**config.mk**
```make
export PLATFORM = ihp-sg13g2
export DESIGN_NAME = memory_ram_writer_flat
export DESIGN_NICKNAME = d
export VERILOG_FILES = /design/src/rtl/cgra_mem_pkg.sv /design/src/rtl/memory_ram_writer_if.sv /design/src/rtl/memory_ram_dp.sv /design/src/rtl/memory_ram_writer.sv /design/src/flat_wrapper.sv
export SDC_FILE = /design/constraint.sdc
export NUM_CORES = 1
export LEC_CHECK = 0
export ABC_AREA = 1
export BUFFER_PORTS_ARGS = -buffer_cell sg13g2_buf_2
export CORE_MARGIN = 25
export CORE_UTILIZATION = 56
export DETAILED_ROUTE_END_ITERATION = 10
export GPL_TIMING_DRIVEN = 0
export PLACE_DENSITY = 0.79
export SYNTH_ARGS = -nofsm -noshare
export SYNTH_HDL_FRONTEND = slang
export SYNTH_SLANG_ARGS = --single-unit
```
**constraint.sdc**
```tcl
create_clock -name clk -period 1.26 [get_ports clk]
set_input_delay 0.189 -clock clk [delete_from_list [all_inputs] [get_ports clk]]
set_output_delay 0.189 -clock clk [all_outputs]
set_load 0.1 [all_outputs]
```
**src/rtl/cgra_mem_pkg.sv**
```systemverilog
// Shared definitions for the CGRA coefficient memories: FSM encoding of the
// writable RAM loader and the read latency common to all memory variants.
package cgra_mem_pkg;

  typedef enum logic [1:0] {
    IDLE = 2'd0,
    FILL = 2'd1,
    DONE = 2'd2
  } state_t;

  localparam int MEM_RD_LATENCY = 1;

endpackage

```
**src/rtl/memory_ram_writer_if.sv**
```systemverilog
// Write-stream and read-port bundle of memory_ram_writer; the read side
// matches the ROM read port so consumers can swap memories unchanged.
interface memory_ram_writer_if #(
  parameter int data_depth = 5,
  parameter int data_width = 5
) ();

  logic                         in_valid;
  logic signed [data_width-1:0] in_data;
  logic                         in_ready;
  logic                         read;
  logic [data_depth-1:0]        addr;
  logic signed [data_width-1:0] data;

  modport master (
    output in_valid, in_data, read, addr,
    input  in_ready, data
  );

  modport slave (
    input  in_valid, in_data, read, addr,
    output in_ready, data
  );

endinterface

```
**src/rtl/memory_ram_dp.sv**
```systemverilog
// Simple dual-port array: one write port, one registered read-first read port.
// The array itself is never reset; only the read register is.
module memory_ram_dp #(
  parameter int data_depth = 5,
  parameter int data_width = 5
) (
  input  logic                         clk,
  input  logic                         rst_n,
  input  logic                         we,
  input  logic [data_depth-1:0]        waddr,
  input  logic signed [data_width-1:0] wdata,
  input  logic                         re,
  input  logic [data_depth-1:0]        raddr,
  output logic signed [data_width-1:0] rdata
);

  logic signed [data_width-1:0] mem [2**data_depth];

  always_ff @(posedge clk) begin
    if (we) mem[waddr] <= wdata;
  end

  // Non-blocking update of mem gives read-first on an address collision.
  always_ff @(posedge clk or negedge rst_n) begin
    if (!rst_n)  rdata <= '0;
    else if (re) rdata <= mem[raddr];
  end

endmodule

```
**src/rtl/memory_ram_writer.sv**
```systemverilog
// Burst loader for a writable coefficient memory: after start, streams words
// into consecutive (wrapping) addresses from base_addr; read port is always live.
module memory_ram_writer
  import cgra_mem_pkg::*;
#(
  parameter int data_depth = 5,
  parameter int data_width = 5
) (
  input  logic                  clk,
  input  logic                  rst_n,
  input  logic                  start,
  input  logic [data_depth-1:0] base_addr,
  input  logic [data_depth:0]   length,
  output logic                  busy,
  output logic                  done,
  output logic [data_depth:0]   words_written,
  memory_ram_writer_if.slave    bus
);

  localparam logic [data_depth-1:0] PTR_ONE = 1;
  localparam logic [data_depth:0]   CNT_ONE = 1;

  state_t                state;
  state_t                state_next;
  logic                  in_ready;
  logic                  accept;
  logic                  launch;
  logic [data_depth-1:0] wr_ptr;
  logic [data_depth:0]   remaining;

  assign accept       = bus.in_valid && (state == FILL);
  assign launch       = start && (state == IDLE);
  assign bus.in_ready = in_ready;

  always_ff @(posedge clk or negedge rst_n) begin
    if (!rst_n) state <= IDLE;
    else        state <= state_next;
  end

  always_comb begin
    state_next = state;
    in_ready   = 1'b0;
    busy       = 1'b0;
    done       = 1'b0;
    case (state)
      IDLE: begin
        if (start) state_next = (length == '0) ? DONE : FILL;
      end
      FILL: begin
        in_ready = 1'b1;
        busy     = 1'b1;
        if (accept && remaining == CNT_ONE) state_next = DONE;
      end
      DONE: begin
        busy       = 1'b1;
        done       = 1'b1;
        state_next = IDLE;
      end
      default: state_next = IDLE;
    endcase
  end

  // Pointer wraps naturally at 2**data_depth; start outside IDLE never reloads it.
  always_ff @(posedge clk or negedge rst_n) begin
    if (!rst_n) begin
      wr_ptr        <= '0;
      remaining     <= '0;
      words_written <= '0;
    end else if (launch) begin
      wr_ptr        <= base_addr;
      remaining     <= length;
      words_written <= '0;
    end else if (accept) begin
      wr_ptr        <= wr_ptr + PTR_ONE;
      remaining     <= remaining - CNT_ONE;
      words_written <= words_written + CNT_ONE;
    end
  end

  memory_ram_dp #(
    .data_depth (data_depth),
    .data_width (data_width)
  ) u_mem (
    .clk   (clk),
    .rst_n (rst_n),
    .we    (accept),
    .waddr (wr_ptr),
    .wdata (bus.in_data),
    .re    (bus.read),
    .raddr (bus.addr),
    .rdata (bus.data)
  );

endmodule

```
**src/flat_wrapper.sv**
```systemverilog
// flat-port wrapper written by rule: the top's interface ports become plain ports
module memory_ram_writer_flat import cgra_mem_pkg::*;
#(
  parameter int data_depth = 5,
  parameter int data_width = 5
)
  (clk, rst_n, start, base_addr, length, busy, done, words_written, bus_in_valid, bus_in_data, bus_read, bus_addr, bus_in_ready, bus_data);
  memory_ram_writer_if #(.data_depth(data_depth), .data_width(data_width)) bus_i ();
  input  logic clk;
  input  logic rst_n;
  input  logic start;
  input  logic [data_depth-1:0] base_addr;
  input  logic [data_depth:0] length;
  output logic busy;
  output logic done;
  output logic [data_depth:0] words_written;
  input wire logic [$bits(bus_i.in_valid)-1:0] bus_in_valid;
  input wire logic [$bits(bus_i.in_data)-1:0] bus_in_data;
  input wire logic [$bits(bus_i.read)-1:0] bus_read;
  input wire logic [$bits(bus_i.addr)-1:0] bus_addr;
  output wire logic [$bits(bus_i.in_ready)-1:0] bus_in_ready;
  output wire logic [$bits(bus_i.data)-1:0] bus_data;
  assign bus_i.in_valid = bus_in_valid;
  assign bus_i.in_data = bus_in_data;
  assign bus_i.read = bus_read;
  assign bus_i.addr = bus_addr;
  assign bus_in_ready = bus_i.in_ready;
  assign bus_data = bus_i.data;
  memory_ram_writer #(.data_depth(data_depth), .data_width(data_width)) u_core (.clk(clk), .rst_n(rst_n), .start(start), .base_addr(base_addr), .length(length), .busy(busy), .done(done), .words_written(words_written), .bus(bus_i));
endmodule
```
==> run metrics, run 1 <==
outcome=complete, but fails checks; failing checks=max-fanout violations, negative setup slack; Top-Level Pins=40; crit end category=flip-flop; first-pass GRT wire length=62300 um; Longest Clk Path Bufs=3; gpl congestion=0.469; Clk pin slew, worst setup/hold paths=0.03 ns; Yosys Warn Count=1; most common cell after layout, fill and taps aside=nand2_1; WP data arrival=1.53 ns; Final Hold Violating Endpoints=0; total die area=0.0497 mm2; clock sink total=184; CP top delay family=buffers and inverters; number of fillers in the final layout=1292; Area contributors post-synth=dfrbpq_1 54%, nand2_1 15%, o21ai_1 9.5%; Fin Setup TNS=-0.0869 ns; critical path's most frequent cell=buf_8; Die W=223 um; Setup violations, final=6; hold_sp=base_addr[0]; pre-CTS WS=-0.605 ns; Worst Path Buf+Inv=6; grt total ovfl=0; Routed Antenna Nets=0; first drt pass iteration count=5; Syn Area/Cell=15.1 um2; row count=45; Crit. path cell count=11; final setup margin=-0.0428 ns; Max Transition Viols Final=0; FMAX=768 MHz; largest net degree at the start of global routing=17; crit path cell chain=inv_4, nor2_2, nand2_2, buf_8, buf_16, nor2_2, buf_8, nand2_2, buf_8, buf_16, o21ai_1; reg2reg setup slack=-0.04 ns; worst hold path class=input port to flip-flop; Detail Placement HPWL=32100 um; pwr/cell area=1010 mW/mm2; Die Y-Extent=223 um; routed via count=9104; GRT Util Overall=11.4%; register area share after synthesis=53.8%; commonest non-fill, non-tap cells in the layout=316 x nand2_1, 183 x dfrbpq_1, 175 x o21ai_1; critical path type=flip-flop to flip-flop; Well Taps=0; CTS Buf Count=49; initial antenna violation count=0; Initial Util=57.2%; worst hold path depth=3; Yosys cell types=30; Initial DRC Count=820; latest clock arrival within the worst-skew pair=0.38 ns; flops & latches, synth=184; Slew headroom=87.3%; root buf cell=buf_8; crit path max fanout=8; clk_skew=0.00756 ns; Leak=629 nW; worst flop-to-flop path endpoint=u_core.u_mem.mem[15][2]$_DFFE_PP_; Worst Setup Start Kind=flip-flop; post-layout min period=1.30 ns; Worst R2R Start=u_core.state[0]$_DFFE_PN0P_; RSZ-0062 raised after global routing=true; pins over their fanout limit=1; Final nets=1500; Post-synth top flop=dfrbpq_1; share of layout cells above drive strength 1=17.0%; Yosys top cell by area=dfrbpq_1; vias in the first global route=8518; Final Power=0.0219 W; Worst path slowest cell=dfrbpq_2; crit-path max cell delay=0.19 ns; fin crit share=103%; Synth-to-Final Area Change=29.7%; area occupied by multi-input gates=0.00675 mm2; Mapped Area=0.0168 mm2; Vias/cell=6.15; DR DRC count=0; routed length per placed instance=29.7 um; maxcap violations=0; H-Tree Depth=5; CTS tree=built; worst reg2reg path depth=11; input/output buffers=34; Max VDD drop=16.9 mV; Core Box Area=0.0293 mm2; WL final=44000 um; Synth Instances=1108; Slew @ Worst Pin=0.319 ns; Synth top area share=53.8%; Worst Hold Path EP=u_core.wr_ptr[0]$_DFFE_PN0P_; Reg area=0.00902 mm2; number of diodes=0; CP required=1.49 ns
synthesized netlist by cell type, types with 5 or more instances:
| library cell | n |
|---|---|
| nand2_1 | 347 |
| dfrbpq_1 | 184 |
| o21ai_1 | 175 |
| nand3_1 | 108 |
| inv_1 | 46 |
| nand2b_1 | 43 |
| buf_1 | 37 |
| nor2_1 | 32 |
| buf_4 | 27 |
| a21oi_1 | 20 |
| buf_2 | 20 |
| nor3_1 | 17 |
| nand3b_1 | 10 |
| nand2_2 | 9 |
| nor2b_1 | 7 |
| a22oi_1 | 5 |
timing repair:
item / CTS / global route
endpoints found under the hold margin: 2 / 2
gates resized for setup: 72 / 97
pin swaps: 6 / 18
hold buffers: 2 / 2
setup buffers: 8 / 34
setup endpoints to repair: 161 / 142
worst max-delay path by stage:
| stage | startpoint | endpoint | slack (ns) |
|---|---|---|---|
| 2_1_floorplan | u_core.state[1]$_DFFE_PN0P_ | busy | -0.17 |
| 3_3_place_gp | bus_addr[1] | u_core.u_mem.rdata[0]$_DFFE_PN0P_ | -0.26 |
| 3_5_place_dp | u_core.state[0]$_DFFE_PN0P_ | u_core.u_mem.mem[3][2]$_DFFE_PP_ | -0.60 |
| 4_1_cts | u_core.state[0]$_DFFE_PN0P_ | u_core.u_mem.mem[9][2]$_DFFE_PP_ | 0.001 |
| 5_1_grt | u_core.state[0]$_DFFE_PN0P_ | u_core.u_mem.mem[15][2]$_DFFE_PP_ | -0.1 |
| 6_report | u_core.state[0]$_DFFE_PN0P_ | u_core.u_mem.mem[15][2]$_DFFE_PP_ | -0.04 |
power breakdown:
| part | switching [W] | internal [W] |
|---|---|---|
| logic | 0.00265 | 0.00175 |
| registers | 0.000832 | 0.0109 |
| clock network | 0.00193 | 0.00379 |
| total | 0.00541 | 0.0165 |
per-stage QoR:
stage                     std cells  hold slack [ns]  area [um2]  util, %
after floorplan                1267            0.265       18000        -
after global placement         1301            0.273       18300     62.5
after detailed placement       1387            0.279       18900     64.6
after CTS                      1454         0.000688       20900     71.2
after global routing           1480          0.00945       21700     74.2
final                          1480           0.0278       21700     74.2
worst register-to-register path, stage by stage (launching register included):
cell	delay [ns]
dfrbpq_2	0.19
inv_4	0.03
nor2_2	0.08
nand2_2	0.08
buf_8	0.09
buf_16	0.07
nor2_2	0.11
buf_8	0.14
nand2_2	0.07
buf_8	0.10
buf_16	0.08
o21ai_1	0.12
registers in the layout, summed over array words and instances, names as in the netlist:
| name | count |
|---|---|
| u_core.words_written | 6 |
| u_core.wr_ptr | 5 |
| u_core.u_mem.mem | 160 |
| u_core.state | 2 |
| u_core.remaining | 6 |
| u_core.u_mem.rdata | 5 |
area by class of cell:
class	count	share of cell area, %
buffer	76	3.86
clock buffer	49	6.92
clock inverter	8	0.200
inverter	50	1.34
multi-input combinational	787	31.0
sequential	184	41.5
tie	160	5.34
timing repair buffer	166	9.84
per-layer routing:
metal / wire [um] / vias to the layer above / GRT usage (%)
Metal1: - / 4351 / -
Metal2: 20500 / 4145 / 27.4
Metal3: 18200 / 581 / 17.9
Metal4: 4790 / 27 / 1.39
Metal5: 442 / - / 0.0780
cells by family (layout without fill, tap and decap cells):
family / Yosys count / in the layout / synth area share, %
buffers and inverters: 136 / 349 / 6.99
and+or+nand+nor: 583 / 583 / 28.0
DFF: 184 / 184 / 53.8
xor gates and xnor gates: 3 / 3 / 0.260
other: 1 / 160 / 0.0433
AOI/OAI and AO/OA: 201 / 201 / 11.0
Power figures use the tool's default switching activity.
==> inputs of run 2 (changes only) <==
--- a/config.mk
+++ b/config.mk
@@ -11,6 +11,7 @@
 export CORE_UTILIZATION = 56
 export DETAILED_ROUTE_END_ITERATION = 10
 export GPL_TIMING_DRIVEN = 0
+export MAX_ROUTING_LAYER = Metal4
 export PLACE_DENSITY = 0.79
 export SYNTH_ARGS = -nofsm -noshare
 export SYNTH_HDL_FRONTEND = slang
==> run 2 against run 1 <==
Against the previous run: the flow still finishes with violations (max-fanout violations, negative setup slack); sequential cell count unchanged; critical path depth is the same; die area unchanged; clock power barely moved; register-to-register slack is essentially flat; power about the same; core utilization is essentially flat; sequential share of layout area about the same; global-route usage grew 4.4 points; largest cell class unchanged; critical path type unchanged; final cell count unchanged.
==> run metrics, run 2 (same netlist as run 1, synthesis figures left out) <==
outcome=complete, but fails checks; failing checks=max-fanout violations, negative setup slack; Max Transition Viols Final=0 (unchanged); Core Box Area=0.0293 mm2 (unchanged); pwr/cell area=1010 mW/mm2 (about the same); clk_skew=0.00855 ns (+0.000985 ns); input/output buffers=34 (unchanged); Slew @ Worst Pin=0.331 ns (+0.0120 ns); CP startpoint=u_core.state[0]$_DFFE_PN0P_; DR WL Metal3=18600 um (+2.2%); total die area=0.0497 mm2 (unchanged); Die Y-Extent=223 um (unchanged); commonest non-fill, non-tap cells in the layout=317 x nand2_1, 183 x dfrbpq_1, 175 x o21ai_1; critical path's most frequent cell=buf_8; final non-filler cell total=1480 (unchanged); fin crit share=104% (+0.86 points); placed cell areas=0.0189 mm2 (unchanged); final core occ=74.2% (about the same); GRT Util Overall=15.8% (+4.4 points); Detail Placement HPWL=32100 um (unchanged); Final Hold Violating Endpoints=0 (unchanged); grt total ovfl=0 (unchanged); critical path type=flip-flop to flip-flop; final setup margin=-0.0537 ns (-0.0109 ns); Clk pin slew, worst setup/hold paths=0.03 ns (about the same); RSZ-0062 raised after global routing=true; vias in the first global route=8530 (+0.14%); Final nets=1500 (unchanged); crit path cell chain=inv_4, nor2_2, nand2_2, buf_8, buf_16, nor2_2, buf_8, nand2_2, buf_8, buf_16, o21ai_1; Worst path slowest cell=dfrbpq_2; Initial Util=57.2% (unchanged); routed length per placed instance=29.8 um (+0.27%); most common cell after layout, fill and taps aside=nand2_1; CP required=1.49 ns (about the same); Worst Setup Start Kind=flip-flop; share of layout cells above drive strength 1=17.0% (unchanged); Top-Level Pins=40 (unchanged); DR DRC count=0 (unchanged); Setup violations, final=9 (+3); largest net degree at the start of global routing=17 (unchanged); Initial DRC Count=833 (+1.6%); WL Metal2=20800 um (+1.2%); Worst Path Buf+Inv=6 (unchanged); Max VDD drop=17.9 mV (+5.5%); clock sink total=184 (unchanged); Vias/cell=6.14 (-0.18%); Routed Antenna Nets=0 (unchanged); Longest Clk Path Bufs=3 (unchanged); Final Cell Area=0.0218 mm2 (about the same); hold_sp=base_addr[0]; Top reg by flops=u_core.u_mem.mem; FMAX=761 MHz (-0.83%); latest clock arrival within the worst-skew pair=0.38 ns (about the same); number of diodes=0 (unchanged); crit-path max cell delay=0.19 ns (about the same); biggest regs=u_core.u_mem.mem: 160 flops, u_core.remaining: 6 flops, u_core.words_written: 6 flops; CP top delay family=buffers and inverters; Die W=223 um (unchanged); Worst R2R Start=u_core.state[0]$_DFFE_PN0P_; CTS tree=built; initial antenna violation count=0 (unchanged); Fin Setup TNS=-0.140 ns (-0.0534 ns); worst hold path class=input port to flip-flop; Slew headroom=86.8% (-0.48 points); gpl congestion=0.574 (+22%); Metal4 Wirelength=4710 um (-1.8%); WL final=44100 um (+0.27%); WP data arrival=1.54 ns (about the same); first-pass GRT wire length=62400 um (+0.18%); root buf cell=buf_8; CTS Buf Count=49 (unchanged); DP Cell Count=1387 (unchanged); crit path max fanout=8 (unchanged); max reg flops=160 (unchanged); Synth-to-Final Area Change=29.8% (about the same); top sig layer=Metal4; maxcap violations=0 (unchanged); Leak=629 nW (+0.13%); routed via count=9088 (-0.18%); post-layout min period=1.31 ns (+0.0109 ns); crit end category=flip-flop; H-Tree Depth=5 (unchanged); first drt pass iteration count=5 (unchanged); Well Taps=0 (unchanged); pins over their fanout limit=1 (unchanged); row count=45 (unchanged)
run 2: where the power goes:
part	switching, W	internal, W	total (W)
logic	0.00265	0.00176	0.00441
registers	0.000838	0.0109	0.0118
clock network	0.00192	0.00379	0.00571
total	0.00541	0.0165	0.0219
run 2: worst paths after layout:
| check | cells after the start | slack (ns) | end |
|---|---|---|---|
| setup / recovery | 11 | -0.05 | u_core.u_mem.mem[15][2]$_DFFE_PP_ |
| hold / removal | 3 | 0.03 | u_core.wr_ptr[0]$_DFFE_PN0P_ |
| max in group asynchronous | 5 | 0.20 | u_core.words_written[3]$_DFFE_PN0P_ |
| setup reg to reg | 11 | -0.05 | u_core.u_mem.mem[15][2]$_DFFE_PP_ |
| hold reg to reg | 2 | 0.29 | u_core.u_mem.mem[1][4]$_DFFE_PP_ |
| min in group asynchronous | 2 | 0.23 | u_core.u_mem.rdata[3]$_DFFE_PN0P_ |
run 2: final cells by class:
class	instances	area, um2
fill	1283	7560
buffer	77	855
multi-input combinational	787	6750
clock buffer	49	1500
sequential	184	9020
tie	160	1160
clock inverter	8	43.5
timing repair buffer	165	2140
inverter	50	290
run 2: what timing repair did:
item | 4_1_cts | 5_1_grt
pin swaps | 6 | 16
setup buffers | 8 | 33
hold buffers | 2 | 2
hold endpoints to repair | 2 | 2
gates cloned | 0 | 0
endpoints found under the setup margin | 161 | 142
gates resized for setup | 72 | 97
run 2: layer usage:
metal   global-route usage, %  vias up
Metal1                      -     4347
Metal2                   27.5     4177
Metal3                   18.0      564
Metal4                   1.25        0
Metal5                      -        -
run 2: worst min-delay path: stages:
cell and delay (ns):
buf_2 0.05, nand2_1 0.05, nand3_1 0.05
run 2: stage by stage:
step           worst slack (ns)  total power [W]  hold slack (ns)
4_1_cts                 0.00150           0.0214         0.000688
5_1_grt                  -0.108           0.0226          0.00709
6_report                -0.0537           0.0219           0.0277
2_1_floorplan            -0.173           0.0143            0.265
3_5_place_dp             -0.605           0.0155            0.279
3_3_place_gp             -0.261           0.0152            0.273
==> inputs of run 3 (changes only) <==
--- a/config.mk
+++ b/config.mk
@@ -7,6 +7,7 @@
 export LEC_CHECK = 0
 export ABC_AREA = 1
 export BUFFER_PORTS_ARGS = -buffer_cell sg13g2_buf_2
+export CAP_MARGIN = 20
 export CORE_MARGIN = 25
 export CORE_UTILIZATION = 56
 export DETAILED_ROUTE_END_ITERATION = 10
==> constraint.sdc (replaced) <==
create_clock -name clk -period 1.26 [get_ports clk]
set_input_delay 0.189 -clock clk [delete_from_list [all_inputs] [get_ports clk]]
set_output_delay 0.189 -clock clk [all_outputs]
set_load 0.02 [all_outputs]
==> run 3 against run 2 <==
Against the previous run: the flow still finishes with violations (max-fanout violations, negative setup slack); clock-buffer cell count unchanged; sequential cell count unchanged; sequential power barely moved; die area did not move; hold slack better by 0.011 ns; combinational power fell by 11%; final cell count shrank 0.41%; global-route usage rose by 0.096 points; critical path type unchanged; critical endpoint is now u_core.u_mem.mem[1][4]$_DFFE_PP_; largest cell class unchanged.
==> run metrics, run 3 (same netlist as run 1, synthesis figures left out) <==
Clk pin slew, worst setup/hold paths=0.03 ns (about the same); Synth-to-Final Area Change=28.1%; H-Tree Depth=5 (unchanged); clock share of power=26.5% (+0.4 points); grt total ovfl=0 (unchanged); switching share of power=23.0% (-1.8 points); routed length per placed instance=29.3 um (-1.7%); Slew @ Worst Pin=0.346 ns (+0.0148 ns); root buf cell=buf_8; routed via count=9037 (-0.56%); max reg flops=160 (unchanged); final setup margin=-0.0187 ns (+0.0350 ns); failing checks=max-fanout violations, negative setup slack; sequential share of power=55.0% (+1.2 points); clock sink total=184 (unchanged); Detail Placement HPWL=31900 um (-0.86%); crit end category=flip-flop; critical path type=flip-flop to flip-flop; CTS tree=built; initial antenna violation count=0 (unchanged); first drt pass iteration count=5 (unchanged); pins over their fanout limit=1 (unchanged); total die area=0.0497 mm2 (unchanged); most common cell after layout, fill and taps aside=nand2_1; Worst Hold Path EP=u_core.wr_ptr[2]$_DFFE_PN0P_; Well Taps=0 (unchanged); fin crit share=101% (-2.8 points); DR DRC count=0 (unchanged); gpl congestion=0.576 (+0.42%); Top reg by flops=u_core.u_mem.mem; Die Y-Extent=223 um (unchanged); post-layout min period=1.28 ns (-0.0350 ns); Final Power=0.0213 W (-2.6%); Vias/cell=6.13 (-0.16%); number of diodes=0 (unchanged); crit path max fanout=8 (unchanged); Setup violations, final=13 (+4); row count=45 (unchanged); FMAX=782 MHz (+2.7%); first-pass GRT wire length=63100 um (+1.1%); Worst R2R Start=u_core.state[0]$_DFFE_PN0P_; final non-filler cell total=1474 (-0.41%); Longest Clk Path Bufs=3 (unchanged); reg2reg setup slack=-0.02 ns (+0.03 ns); Worst Setup Start Kind=flip-flop; DP Cell Count=1387 (unchanged); outcome=complete, but fails checks; CP required=1.50 ns (about the same); Routed Antenna Nets=0 (unchanged); commonest non-fill, non-tap cells in the layout=322 x nand2_1, 183 x dfrbpq_1, 175 x o21ai_1; latest clock arrival within the worst-skew pair=0.38 ns (about the same); Leak=642 nW (+2.0%); worst hold path depth=3 (unchanged); worst reg2reg path depth=11 (unchanged); Final Hold Violating Endpoints=0 (unchanged); placed cell areas=0.0188 mm2 (-0.52%); worst flop-to-flop path endpoint=u_core.u_mem.mem[1][4]$_DFFE_PP_; Slew headroom=86.2% (-0.59 points); largest net degree at the start of global routing=17 (unchanged); Final nets=1494 (-0.40%); Final Cell Area=0.0215 mm2 (-1.3%); WL final=43200 um (-2.1%); clk_skew=0.00707 ns (-0.00148 ns); worst hold path class=input port to flip-flop; maxcap violations=0 (unchanged); Max VDD drop=30.1 mV (+68%); WP data arrival=1.52 ns (-0.02 ns); Net Switching=0.00489 W (-9.5%); Max Transition Viols Final=0 (unchanged); RSZ-0062 raised after global routing=true; Die W=223 um (unchanged); Combinational Power Share=18.5% (-1.6 points); share of layout cells above drive strength 1=16.9% (-0.067 points); Initial DRC Count=741 (-11%); Initial Util=57.2% (unchanged); Int Power=0.0164 W (-0.38%); vias in the first global route=8787 (+3.0%); biggest regs=u_core.u_mem.mem: 160 flops, u_core.remaining: 6 flops, u_core.words_written: 6 flops; CTS Buf Count=49 (unchanged); pwr/cell area=992 mW/mm2 (-1.3%); Top-Level Pins=40 (unchanged); final core occ=73.2% (-0.98 points); input/output buffers=34 (unchanged); Core Box Area=0.0293 mm2 (unchanged); hold_sp=base_addr[2]; GRT Util Overall=15.9% (+0.096 points)
## run 3: changes by cell type in the layout (fill, tap and decap cells not counted), moves of 2 or more
cell,delta
buf_8,-14
buf_4,+11
nor2_2,-2
buf_2,+11
nor2_1,+2
buf_16,-2
buf_1,-11
nand2_2,-5
nand2_1,+5
## run 3: power groups by stage
stage	sequential (W)	clock (W)	combinational, W
6_report	0.0117	0.00564	0.00393
2_1_floorplan	0.0115	0	0.00241
4_1_cts	0.0117	0.00564	0.00356
5_1_grt	0.0119	0.00588	0.00432
3_3_place_gp	0.0117	0	0.00311
3_5_place_dp	0.0117	0	0.00333
## run 3: worst max-delay path, cell delays in order, from the launching register on
cell and delay (ns):
dfrbpq_2 0.20, inv_4 0.03, nor2_2 0.08, nand2_2 0.09
buf_8 0.10, buf_16 0.08, nor3_2 0.11, buf_8 0.14
nand2_2 0.06, buf_8 0.10, buf_16 0.07, o21ai_1 0.09
## run 3: cell type report
type / instances / area (um2)
Buffer: 76 / 822
Clock buffer: 49 / 1500
Clock inverter: 8 / 43.5
Fill cell: 1298 / 7840
Inverter: 50 / 294
Multi-Input combinational cell: 787 / 6710
Sequential cell: 184 / 9020
Tie cell: 160 / 1160
Timing Repair Buffer: 160 / 1920
## run 3: per-stage QoR
stage	setup WS [ns]	hold slack [ns]	TNS, ns
after floorplan	0.137	0.265	0
after global placement	-0.272	0.275	-2.81
after detailed placement	-0.695	0.279	-38.64
after CTS	-0.0405	0.00150	-0.286
after global routing	-0.0744	0.0144	-3.64
final	-0.0187	0.0386	-0.129
## run 3: timing repair
| item | CTS | global route |
|---|---|---|
| pin swaps | 8 | 17 |
| hold buffers | 3 | 0 |
| setup buffers | 15 | 23 |
| hold endpoints to repair | 3 | 0 |
| resized for setup | 87 | 81 |
| setup endpoints to repair | 155 | 150 |
## run 3: how the worst max path moves through the flow
stage / start / endpoint / slack [ns] / depth (start not counted)
after floorplan: u_core.state[0]$_DFFE_PN0P_ / u_core.u_mem.mem[2][0]$_DFFE_PP_ / 0.14 / 10
after global placement: bus_addr[1] / u_core.u_mem.rdata[0]$_DFFE_PN0P_ / -0.27 / 8
after detailed placement: bus_addr[2] / u_core.u_mem.rdata[2]$_DFFE_PN0P_ / -0.70 / 13
after CTS: u_core.wr_ptr[3]$_DFFE_PN0P_ / u_core.u_mem.mem[8][2]$_DFFE_PP_ / -0.04 / 7
after global routing: u_core.state[0]$_DFFE_PN0P_ / u_core.u_mem.mem[2][3]$_DFFE_PP_ / -0.07 / 12
final: u_core.state[0]$_DFFE_PN0P_ / u_core.u_mem.mem[1][4]$_DFFE_PP_ / -0.02 / 11
## run 3: routing by layer
metal | global-route usage [%] | wire length (um) | vias to the layer above
Metal1 | - | - | 4330
Metal2 | 27.4 | 20300 | 4173
Metal3 | 18.3 | 18800 | 534
Metal4 | 1.26 | 4050 | 0
Metal5 | - | 0 | -
